`config.mk`:
```
export PLATFORM = ihp-sg13g2
export DESIGN_NAME = gpio_ctrl
export DESIGN_NICKNAME = d
export VERILOG_FILES = /design/src/rtl/gpio_ctrl_pkg.sv /design/src/rtl/gpio_sync_edge.sv /design/src/rtl/gpio_ctrl.sv
export SDC_FILE = /design/constraint.sdc
export NUM_CORES = 1
export LEC_CHECK = 0
export BUFFER_PORTS_ARGS = -buffer_cell sg13g2_buf_1
export CAP_MARGIN = 25
export CORE_MARGIN = 20
export CORE_UTILIZATION = 52
export DETAILED_ROUTE_END_ITERATION = 16
export GPL_TIMING_DRIVEN = 0
export PLACE_DENSITY_LB_ADDON = 0.05
export SYNTH_ARGS = -nofsm -noshare
export SYNTH_HDL_FRONTEND = slang
export SYNTH_HIERARCHICAL = 1
export SYNTH_SLANG_ARGS = --single-unit
```
`constraint.sdc`:
```
create_clock -name clk -period 2.85 [get_ports clk]
set_input_delay 0.4275 -clock clk [delete_from_list [all_inputs] [get_ports clk]]
set_output_delay 0.4275 -clock clk [all_outputs]
set_load 0.1 [all_outputs]
```
`src/rtl/gpio_ctrl_pkg.sv`:
```
// Register map shared by the GPIO controller and its integrators.
package gpio_ctrl_pkg;

  localparam int NUM_REGS = 8;
  localparam int ADDR_W   = $clog2(NUM_REGS);

  localparam logic [ADDR_W-1:0] ADDR_DATA_OUT = 3'd0;
  localparam logic [ADDR_W-1:0] ADDR_DIR      = 3'd1;
  localparam logic [ADDR_W-1:0] ADDR_DATA_IN  = 3'd2;
  localparam logic [ADDR_W-1:0] ADDR_RISE_EN  = 3'd3;
  localparam logic [ADDR_W-1:0] ADDR_FALL_EN  = 3'd4;
  localparam logic [ADDR_W-1:0] ADDR_STATUS   = 3'd5;
  localparam logic [ADDR_W-1:0] ADDR_OUT_SET  = 3'd6;
  localparam logic [ADDR_W-1:0] ADDR_OUT_CLR  = 3'd7;

endpackage

```
`src/rtl/gpio_sync_edge.sv`:
```
// One pin: SYNC_STAGES-flop synchroniser, optional debounce (GPIO_DEBOUNCE_EN), edge detect.
// Edges appear SYNC_STAGES cycles after the pad (+DEB_CYCLES with debounce); no backpressure.
module gpio_sync_edge #(
  parameter int SYNC_STAGES = 2
`ifdef GPIO_DEBOUNCE_EN
  , parameter int DEB_CYCLES = 4
`endif
) (
  input  logic clk,
  input  logic rst_n,
  input  logic pin_in,
  output logic filt_out,
  output logic rise,
  output logic fall
);

  logic [SYNC_STAGES-1:0] sync_q;
  logic                   sync_in;
  logic                   prev_q;

  always_ff @(posedge clk or negedge rst_n) begin
    if (!rst_n) begin
      sync_q <= '0;
    end else begin
      sync_q <= {sync_q[SYNC_STAGES-2:0], pin_in};
    end
  end

  assign sync_in = sync_q[SYNC_STAGES-1];

`ifdef GPIO_DEBOUNCE_EN
  localparam int CNT_W = $clog2(DEB_CYCLES + 1);

  logic [CNT_W-1:0] deb_cnt;
  logic             filt_q;

  // Counter tracks consecutive cycles of disagreement; any agreement restarts it.
  always_ff @(posedge clk or negedge rst_n) begin
    if (!rst_n) begin
      deb_cnt <= '0;
      filt_q  <= 1'b0;
    end else if (sync_in == filt_q) begin
      deb_cnt <= '0;
    end else if (deb_cnt == CNT_W'(DEB_CYCLES - 1)) begin
      deb_cnt <= '0;
      filt_q  <= sync_in;
    end else begin
      deb_cnt <= deb_cnt + 1'b1;
    end
  end

  assign filt_out = filt_q;
`else
  assign filt_out = sync_in;
`endif

  always_ff @(posedge clk or negedge rst_n) begin
    if (!rst_n) begin
      prev_q <= 1'b0;
    end else begin
      prev_q <= filt_out;
    end
  end

  assign rise = filt_out & ~prev_q;
  assign fall = ~filt_out & prev_q;

endmodule

```
`src/rtl/gpio_ctrl.sv`:
```
// GPIO controller: direction, set/clear writes, sticky edge interrupts; GPIO_DEBOUNCE_EN adds input filter.
// Reads return one cycle after re, writes land at the clock edge; bus is always ready, no backpressure.
module gpio_ctrl
  import gpio_ctrl_pkg::*;
#(
  parameter int WIDTH       = 32,
  parameter int SYNC_STAGES = 2,
  parameter int DEB_CYCLES  = 4
) (
  input  logic              clk,
  input  logic              rst_n,
  input  logic [ADDR_W-1:0] addr,
  input  logic [31:0]       wdata,
  input  logic              we,
  input  logic              re,
  output logic [31:0]       rdata,
  output logic              rvalid,
  input  logic [WIDTH-1:0]  gpio_in,
  output logic [WIDTH-1:0]  gpio_out,
  output logic [WIDTH-1:0]  gpio_oe,
  output logic              irq
);

  if (WIDTH < 1 || WIDTH > 32 || SYNC_STAGES < 2 || SYNC_STAGES > 4 || DEB_CYCLES < 1) begin : g_bad_params
    $error("gpio_ctrl: parameter out of range");
  end

  logic [WIDTH-1:0] data_out;
  logic [WIDTH-1:0] dir;
  logic [WIDTH-1:0] rise_en;
  logic [WIDTH-1:0] fall_en;
  logic [WIDTH-1:0] status;
  logic [WIDTH-1:0] data_in;
  logic [WIDTH-1:0] rise;
  logic [WIDTH-1:0] fall;
  logic [WIDTH-1:0] wdata_w;
  logic [WIDTH-1:0] status_set;
  logic [WIDTH-1:0] status_clr;
  logic [WIDTH-1:0] rd_sel;
  logic [31:0]      rd_mux;

  for (genvar i = 0; i < WIDTH; i++) begin : g_pin
    gpio_sync_edge #(
      .SYNC_STAGES(SYNC_STAGES)
`ifdef GPIO_DEBOUNCE_EN
      , .DEB_CYCLES(DEB_CYCLES)
`endif
    ) u_pin (
      .clk     (clk),
      .rst_n   (rst_n),
      .pin_in  (gpio_in[i]),
      .filt_out(data_in[i]),
      .rise    (rise[i]),
      .fall    (fall[i])
    );
  end

  assign wdata_w    = wdata[WIDTH-1:0];
  assign status_set = (rise & rise_en) | (fall & fall_en);
  assign status_clr = (we && addr == ADDR_STATUS) ? wdata_w : '0;

  always_comb begin
    rd_sel = '0;
    case (addr)
      ADDR_DATA_OUT: rd_sel = data_out;
      ADDR_DIR:      rd_sel = dir;
      ADDR_DATA_IN:  rd_sel = data_in;
      ADDR_RISE_EN:  rd_sel = rise_en;
      ADDR_FALL_EN:  rd_sel = fall_en;
      ADDR_STATUS:   rd_sel = status;
      default:       rd_sel = '0;
    endcase
    rd_mux              = '0;
    rd_mux[WIDTH-1:0]   = rd_sel;
  end

  always_ff @(posedge clk or negedge rst_n) begin
    if (!rst_n) begin
      data_out <= '0;
      dir      <= '0;
      rise_en  <= '0;
      fall_en  <= '0;
    end else if (we) begin
      case (addr)
        ADDR_DATA_OUT: data_out <= wdata_w;
        ADDR_DIR:      dir      <= wdata_w;
        ADDR_RISE_EN:  rise_en  <= wdata_w;
        ADDR_FALL_EN:  fall_en  <= wdata_w;
        ADDR_OUT_SET:  data_out <= data_out | wdata_w;
        ADDR_OUT_CLR:  data_out <= data_out & ~wdata_w;
        default:       ;
      endcase
    end
  end

  // Hardware set is applied after the clear so a colliding edge is never lost.
  always_ff @(posedge clk or negedge rst_n) begin
    if (!rst_n) begin
      status <= '0;
      irq    <= 1'b0;
    end else begin
      status <= (status & ~status_clr) | status_set;
      irq    <= |status;
    end
  end

  always_ff @(posedge clk or negedge rst_n) begin
    if (!rst_n) begin
      rvalid <= 1'b0;
      rdata  <= '0;
    end else begin
      rvalid <= re;
      if (re) begin
        rdata <= rd_mux;
      end
    end
  end

  assign gpio_out = data_out;
  assign gpio_oe  = dir;

endmodule

```
Yosys cells after proc, flatten, opt, wreduce, memory -nomap -nowiden
Index checks and enable logic that the tools add are counted.
{"block": "op_classes", "eq_ne": 7, "reduce_logical": 8, "n_mux": 3, "bitwise": 137}
{"cell": "32-bit one-hot mux with 6 select lines", "count": 1}
{"cell": "32-bit bitwise AND", "count": 4}
{"cell": "32-bit OR", "count": 3}
{"cell": "32-bit one-hot mux with 3 select lines", "count": 1}
{"cell": "1-bit bitwise AND", "count": 64}
{"cell": "1-bit NOT", "count": 64}
{"cell": "32-bit NOT", "count": 2}
{"cell": "32-bit 2-to-1 mux", "count": 1}
{"cell": "32-bit OR reduction", "count": 1}
{"cell": "3-bit equality test, second input constant", "count": 4}
{"cell": "2-bit AND reduction", "count": 4}
{"cell": "3-bit by 2-bit equality test with 1-bit output, second input constant", "count": 2}
{"cell": "3-bit by 1-bit equality test with 1-bit output, second input constant", "count": 1}
{"cell": "3-bit logical NOT", "count": 1}
{"cell": "3-bit nonzero test", "count": 1}
{"cell": "1-bit logical AND", "count": 1}
{"block": "totals", "elab_cells": 227, "out_inout_bits": 98, "input_bits": 71, "reg_bits": 290}

Longest topological paths before layout
Gate-level depths: netlist (run 1).
{"block": "depth", "ltp_word": 6, "ltp_mapped": 8, "ltp_nobuf": 4}

Modules after synthesis
Netlist (run 1), hierarchy kept.
{"mod": "gpio_ctrl", "seq_area_each_um2": 9503.8, "area_each_um2": 18081.6, "instances": 1, "cells_per_inst": 995}
{"mod": "gpio_sync_edge", "seq_area_each_um2": 147.0, "area_each_um2": 165.1, "instances": 32, "cells_per_inst": 5}

Least setup slack after synthesis (run 1)
Ideal clock, no wire load.
{"block": "synth_path", "path_type": "input-to-reg", "startpoint": "input addr[1]", "endpoint": "register rise_en[10]", "n_path_buf": 3, "path_stages": 6, "arrival_ps": 1229, "setup_time_ps": 122, "required_time_ps": 2728, "path_slack_ps": 1498, "cell_sequence": "buf_8 buf_16 inv_8 nor4_2 buf_8 mux2_1"}
{"block": "synth_via", "elab_chain_cells": 2}
{"element": "start: declaration", "line": "gpio_ctrl.sv:12", "source": "input logic [ADDR_W-1:0] addr,"}
{"element": "3-bit by 2-bit equality test with 1-bit output", "line": "gpio_ctrl.sv:84", "source": "case (addr)"}
{"element": "2-bit AND reduction (no source line)"}
{"element": "end signal: assignment", "line": "gpio_ctrl.sv:87", "source": "ADDR_RISE_EN: rise_en <= wdata_w;"}
{"element": "end: declaration", "line": "gpio_ctrl.sv:30", "source": "logic [WIDTH-1:0] rise_en;"}
Every way passes these cells.
A chain may end at the register's enable or synchronous reset.

Worst setup path in the final report (run 1)
{"block": "layout_path", "startpoint": "input addr[2]", "endpoint": "register rdata[27]"}
{"block": "layout_via", "elab_chain_cells": 2, "word_cells_on_any_way": 7, "cone_classes": "eq/ne (5); mux (1); reduce/logical (1)"}
{"element": "3-bit equality test (tied with other cells)", "line": "gpio_ctrl.sv:64", "source": "case (addr)"}
{"element": "32-bit one-hot mux with 6 select lines *", "line": "gpio_ctrl.sv:64"}
{"element": "end signal: assignment", "line": "gpio_ctrl.sv:114", "source": "rdata <= rd_mux;"}
{"element": "end: declaration", "line": "gpio_ctrl.sv:16", "source": "output logic [31:0] rdata,"}
Every way passes the cells marked *; elsewhere a longest branch is shown, timed or not.

==> results.md, run 1 <==
* Run status: completed
* Drt first pass iters at 5
* Pwr/cell area at 436 mW/mm^2
* Post-CTS resize count at 0
* CP dominant cell by count: buf_1
* # setup viols final at 0
* Critical path's largest stage delay at 0.29 ns
* Leak at 1250 nW
* Core area at 0.0440 sq mm
* Synth warn at 35
* WS Path Type: in -> reg
* R2R cell count at 3
* Clk_skew at 0.0109 ns
* Wire per inst at 39.9 um
* MaxCap Viol Count at 0
* Worst Setup SP: addr[2]
* CP Capture Type: register
* Ys flop type: dfrbpq_1
* CP bufs+invs at 8
* Die X at 252 um
* Starting Density at 53.1%
* Setup WS pre-CTS at 0.519 ns
* Highest routed metal layer: Metal5
* Tot GR Track Use at 11.9%
* # H-tree levels at 3
* Total wire length at 57.8 mm
* Total grt overflow at 0
* Min setup slack post-route at 0.795 ns
* Worst rel slew slack at 79.1%
* Slowest CP cell: buf_1
* Crit share post-route at 72.1%
* Startpoint types: input pin
* DRC viols at 0
* Chip Height at 252 um
* WP depth at 11
* Metal3 routed WL at 27.7 mm
* Max-fanout violation count at 0
* Hold Slack at 0.188 ns
* CP arrival at 2.23 ns
* CTS Hold Buffers Added at 0
* Clk buf depth at 3
* Fmax achieved at 487 MHz
* R2R Setup Slk at 1.78 ns
* Hold WC Path Type: in -> reg
* Critical path endpoint: rdata[27]
* Nets at 1517
* Worst skew pair latency at 0.32 ns
* Top delay family on crit path: buffers and inverters
* Cell Rows at 55
* Avg Cell Area, Syn at 20.2 sq um
* DP HPWL at 44.8 mm
* Max Slew Vio Count at 0
* Total CTS buffers at 46
* Area contributors post-synth: dfrbpq_1 61%, mux2_1 11%, a21oi_1 4.7%, nor2b_1 3.8%, o21ai_1 3.2%
* I/O Buffers at 132
* Synth cell types at 32
* Worst VDD drop at 5.39 mV
* # diodes at 0
* Synth Register Bits at 290
* Final Core Density at 61.8%
* Min Tclk post-route at 2.06 ns
* Area after DPL at 0.0251 sq mm
* Reg2reg start: status[6]
* Design Area, Final at 0.0272 sq mm
* Clock net sink count at 290
* Area growth, synth to finish at 16.4%
* Mapped Cells at 1155
* N_taps at 0
* Seq/Total Area, Yosys at 60.8%
* Initial antenna violation count at 0
* Synthesized net count at 1226
* Die Area at 0.0635 sq mm
* TritonCTS clock tree: done
* DR vias at 9774
* WL Metal2 at 27.7 mm
* Root buffer cell: buf_8
* Pin count of the biggest net entering global routing at 9
* Remaining antenna violation count at 0
* Worst-path cell chain: buf_8 > buf_1 > buf_2 > buf_1 > buf_2 > buf_1 > buf_2 > buf_1 > a21oi_1 > o21ai_1 > a22oi_1
* Post-CTS Setup Inserts at 0
* Ports at 169
* Post-synthesis cell area at 0.0234 sq mm
* Vias per cell at 6.75
* Actual slew at the worst max-slew pin at 0.524 ns
* Clock-pin transition on the worst setup and hold timing paths at 0.02 ns
* RSZ-0062 raised after global routing: no
* Crit-path max FO at 8
* Final Hold Fails at 0
* Top cell type's share of synthesized area at 60.8%
* Metal4 wire length at 2.28 mm
* First-pass GRT wire length at 82.4 mm
* Vias in the first global route at 9930
* Iter 0 DRT Violations at 682
* Share of layout cells above drive strength 1 at 6.49%
* Worst EP required at 3.03 ns
* Reg2reg end: irq
* Gpl congestion at 0.513
* Synth area leader: dfrbpq_1
## logic make-up after synthesis
| group | count (synthesis) | synth area share (%) |
|---|---|---|
| AOI/OAI and AO/OA | 299 | 12.8 |
| muxes | 143 | 11.2 |
| and+or+nand+nor | 239 | 8.91 |
| buffers and inverters | 184 | 6.31 |
| DFF | 290 | 60.8 |
## synthesized netlist by cell type, drive strengths merged (16+ instances only)
master,number
a221oi,27
nor2,49
a22oi,68
nand2b,16
inv,83
dfrbpq,290
a21oi,120
mux2,142
nor2b,97
o21ai,82
nand2,42
buf,101
## worst min-delay path by stage
stage	startpoint	endpoint	slack [ns]	cells past startpoint
final	gpio_in[18]	g_pin[18].u_pin/sync_q[0]	0.19	1
after global routing	gpio_in[28]	g_pin[28].u_pin/sync_q[0]	0.15	1
after CTS	gpio_in[30]	g_pin[30].u_pin/sync_q[0]	0.17	1
after detailed placement	g_pin[13].u_pin/sync_q[0]	g_pin[13].u_pin/sync_q[1]	0.18	0
after global placement	g_pin[3].u_pin/sync_q[0]	g_pin[3].u_pin/sync_q[1]	0.18	0
after floorplan	g_pin[0].u_pin/sync_q[0]	g_pin[0].u_pin/sync_q[1]	0.18	0
## power by group
group | total [mW] | switching (mW) | internal (mW)
Combinational | 1.91 | 1.40 | 0.510
Clock | 3.52 | 1.21 | 2.31
Sequential | 6.42 | 0.290 | 6.13
## placed cells by master (no fill, tap or decap), types with 16 or more instances in the layout
| cell type | instances |
|---|---|
| buf_16 | 42 |
| nor2b_1 | 97 |
| nand2_1 | 41 |
| nor2_1 | 48 |
| inv_1 | 80 |
| dfrbpq_1 | 290 |
| nand2b_1 | 16 |
| a22oi_1 | 68 |
| o21ai_1 | 82 |
| a21oi_1 | 120 |
| buf_8 | 19 |
| buf_2 | 22 |
| a221oi_1 | 27 |
| buf_1 | 307 |
| mux2_1 | 142 |
## layer usage
layer | vias to the layer above | global-route usage [%]
Metal3 | 329 | 20.4
Metal4 | 8 | 0.159
Metal2 | 4607 | 27.8
Metal1 | 4830 | -
Metal5 | - | 0.0884
## sequential cells by signal, summed over array words and instances (netlist names)
name / count
rise_en: 32
rdata: 32
g_pin.u_pin/sync_q: 64
status: 32
g_pin.u_pin/prev_q: 32
gpio_oe: 32
fall_en: 32
gpio_out: 32
irq: 1
rvalid: 1
## through the flow
step / cells / power [mW] / TNS (ns)
after floorplan: 1155 / 7.84 / 0
after global placement: 1287 / 8.44 / -1332.38
after detailed placement: 1398 / 8.36 / 0
after CTS: 1448 / 11.9 / 0
after global routing: 1448 / 12.2 / 0
final: 1448 / 11.8 / 0
## cell type report
type / count / area (sq um)
Buffer: 101 / 1000
Clock buffer: 50 / 2070
Fill cell: 2157 / 16800
Inverter: 83 / 472
Multi-Input combinational cell: 681 / 7690
Sequential cell: 290 / 14200
Timing Repair Buffer: 243 / 1760
## worst reg2reg max path, stage by stage (launching register included)
cell and delay, ns:
dfrbpq_1 0.20, nor4_1 0.29, nand4_1 0.29, or2_1 0.18
Note: power is estimated with default switching activity, not from simulation.
==> run 2, diff against run 1 <==
==> constraint.sdc (replaced) <==
create_clock -name clk -period 1.7 [get_ports clk]
set_input_delay 0.255 -clock clk [delete_from_list [all_inputs] [get_ports clk]]
set_output_delay 0.255 -clock clk [all_outputs]
set_load 0.1 [all_outputs]
==> run 2 against run 1 <==
Compared with the run above:
- global-route usage is essentially flat
- setup slack lost 0.72 ns
- sequential share of layout area shrank 0.94 points
- power grew 68%
- first-iteration DRC count shrank 2.6%
- sequential power grew 68%
- cell area grew 1.8%
- final cell count grew 2.1%
- clock skew shrank 0.0012 ns
- die area is the same
- clock-buffer cell count is the same
- largest power group unchanged
- sequential cell count is the same
==> results.md, run 2 (synthesis gave the netlist of run 1 again) <==
* WS Path Type: in -> reg (unchanged)
* Total wire length at 58.0 mm (was 57.8 mm)
* Clk_skew at 0.00963 ns (was 0.0109 ns)
* I/O Buffers at 132 (unchanged)
* Cells after DPL at 1398 (unchanged)
* RSZ-0062 raised after global routing: no (unchanged)
* # setup viols final at 0 (unchanged)
* Remaining antenna violation count at 0 (unchanged)
* N_taps at 0 (unchanged)
* Vias per cell at 6.72 (was 6.75)
* Actual slew at the worst max-slew pin at 0.520 ns (was 0.524 ns)
* Fmax achieved at 617 MHz
* MaxCap Viol Count at 0 (unchanged)
* Run status: completed (unchanged)
* Most common cell after layout, fill and taps aside: buf_1 (unchanged)
* Pin count of the biggest net entering global routing at 9 (unchanged)
* Design Area, Final at 0.0277 sq mm (was 0.0272 sq mm)
* Cell Rows at 55 (unchanged)
* Largest register FFs at 64 (unchanged)
* Finished Layout Cells at 1478 (was 1448)
* Gpl congestion at 0.513 (unchanged)
* DP HPWL at 44.8 mm (unchanged)
* Tot GR Track Use at 12.0% (was 11.9%)
* Crit share post-route at 95.4%
* Setup WS pre-CTS at -0.459 ns (was 0.519 ns)
* Startpoint types: input pin (unchanged)
* Min Tclk post-route at 1.62 ns
* Vias in the first global route at 10.0k (was 9930)
* Area after DPL at 0.0251 sq mm (unchanged)
* Area growth, synth to finish at 18.5% (was 16.4%)
* Total grt overflow at 0 (unchanged)
* Min setup slack post-route at 0.0782 ns (was 0.795 ns)
* Worst rel slew slack at 79.3% (was 79.1%)
* DR vias at 9935 (was 9774)
* Clock net sink count at 290 (unchanged)
* Critical path's largest stage delay at 0.41 ns (was 0.29 ns)
* Final Hold Fails at 0 (unchanged)
* Starting Density at 53.1% (unchanged)
* TritonCTS clock tree: done (unchanged)
* Hold WC Path Type: in -> reg (unchanged)
* Leak at 1230 nW (was 1250 nW)
* Die X at 252 um (unchanged)
* Iter 0 DRT Violations at 664 (was 682)
* Most frequent cells in the layout: 302 x buf_1, 290 x dfrbpq_1, 142 x mux2_1 (was 307 x buf_1, 290 x dfrbpq_1, 142 x mux2_1)
* Worst-path cell chain: buf_8 > buf_16 > buf_1 > inv_8 > nor4_2 > buf_8 > buf_1 > mux2_1 (was buf_8 > buf_1 > buf_2 > buf_1 > buf_2 > buf_1 > buf_2 > buf_1 > a21oi_1 > o21ai_1 > a22oi_1)
* Filler cell count at 2130 (was 2157)
* Root buffer cell: buf_8 (unchanged)
* Biggest register: g_pin.u_pin/sync_q (unchanged)
* Clock-pin transition on the worst setup and hold timing paths at 0.02 ns (about the same)
* Initial antenna violation count at 0 (unchanged)
* Slowest CP cell: nor4_2 (was buf_1)
* DRC viols at 0 (unchanged)
* Max-fanout violation count at 0 (unchanged)
* Chip Height at 252 um (unchanged)
* Clk buf depth at 3 (unchanged)
* Ports at 169 (unchanged)
* Worst VDD drop at 8.25 mV (was 5.39 mV)
* R2R Setup Slk at 0.59 ns (was 1.78 ns)
* Share of layout cells above drive strength 1 at 6.70% (was 6.49%)
* Worst skew pair latency at 0.32 ns (about the same)
* Worst EP required at 1.89 ns (was 3.03 ns)
* CP arrival at 1.81 ns (was 2.23 ns)
* Total CTS buffers at 46 (unchanged)
* Core area at 0.0440 sq mm (unchanged)
* # diodes at 0 (unchanged)
* Drt first pass iters at 5 (unchanged)
* CP Capture Type: register (unchanged)
* Wire per inst at 39.3 um (was 39.9 um)
* First-pass GRT wire length at 82.7 mm (was 82.4 mm)
* Pwr Total at 19.9 mW (was 11.8 mW)
* # H-tree levels at 3 (unchanged)
* Die Area at 0.0635 sq mm (unchanged)
* Crit-path max FO at 8 (unchanged)
* Pwr/cell area at 719 mW/mm^2 (was 436 mW/mm^2)
* Max Slew Vio Count at 0 (unchanged)
* Nets at 1547 (was 1517)
[run 2: final cells by class]
class	instances	area, sq um	share of cell area [%]
flip-flops and latches	290	14200	51.3
repair buffers	273	2260	8.17
multi-input cells	681	7690	27.7
plain buffers	101	1000	3.62
inverters	83	472	1.70
clock buffers	50	2070	7.48
[run 2: where the power goes]
| part | internal, mW | total, mW | switching (mW) |
|---|---|---|---|
| logic | 0.892 | 3.25 | 2.35 |
| registers | 10.3 | 10.8 | 0.487 |
| clock network | 3.88 | 5.90 | 2.02 |
| total | 15.0 | 19.9 | 4.86 |
[run 2: layer usage]
metal | global-route usage (%) | wire (um) | vias up
Metal1 | - | - | 4888
Metal2 | 27.8 | 28000 | 4735
Metal3 | 20.5 | 27700 | 296
Metal4 | 0.159 | 2120 | 16
Metal5 | 0.0829 | 235 | -
[run 2: path summary, 6_finish.rpt]
path	from	endpoint	cells past startpoint
setup / recovery	addr[1]	rise_en[15]	8
hold / removal	gpio_in[6]	g_pin[6].u_pin/sync_q[0]	1
setup reg to reg	status[6]	irq	3
hold reg to reg	g_pin[13].u_pin/sync_q[0]	g_pin[13].u_pin/sync_q[1]	0
max in group asynchronous	rst_n	status[2]	5
min in group asynchronous	rst_n	status[0]	2
[run 2: timing repair]
item,in CTS,in global routing
hold endpoints to repair,14,16
hold buffers,14,16
setup endpoints to repair,16,8
resized for setup,3,2
setup buffers,0,0
pin swaps,0,1
[run 2: critical path: cells and delay by family]
family	cells	cell delay (ns)
multiplexers	1	0.24
AND/OR/NAND/NOR	1	0.41
buffers and inverters	6	0.92
[run 2: metrics by stage]
stage | hold slack [ns] | util (%) | setup TNS, ns
after global placement | 0.184 | 55.3 | -1615.86
after CTS | 0.000116 | 62.3 | 0
final | 0.0335 | 62.9 | 0
after floorplan | 0.184 | - | 0
after global routing | 0.000750 | 62.9 | 0
after detailed placement | 0.184 | 57.1 | -17.66
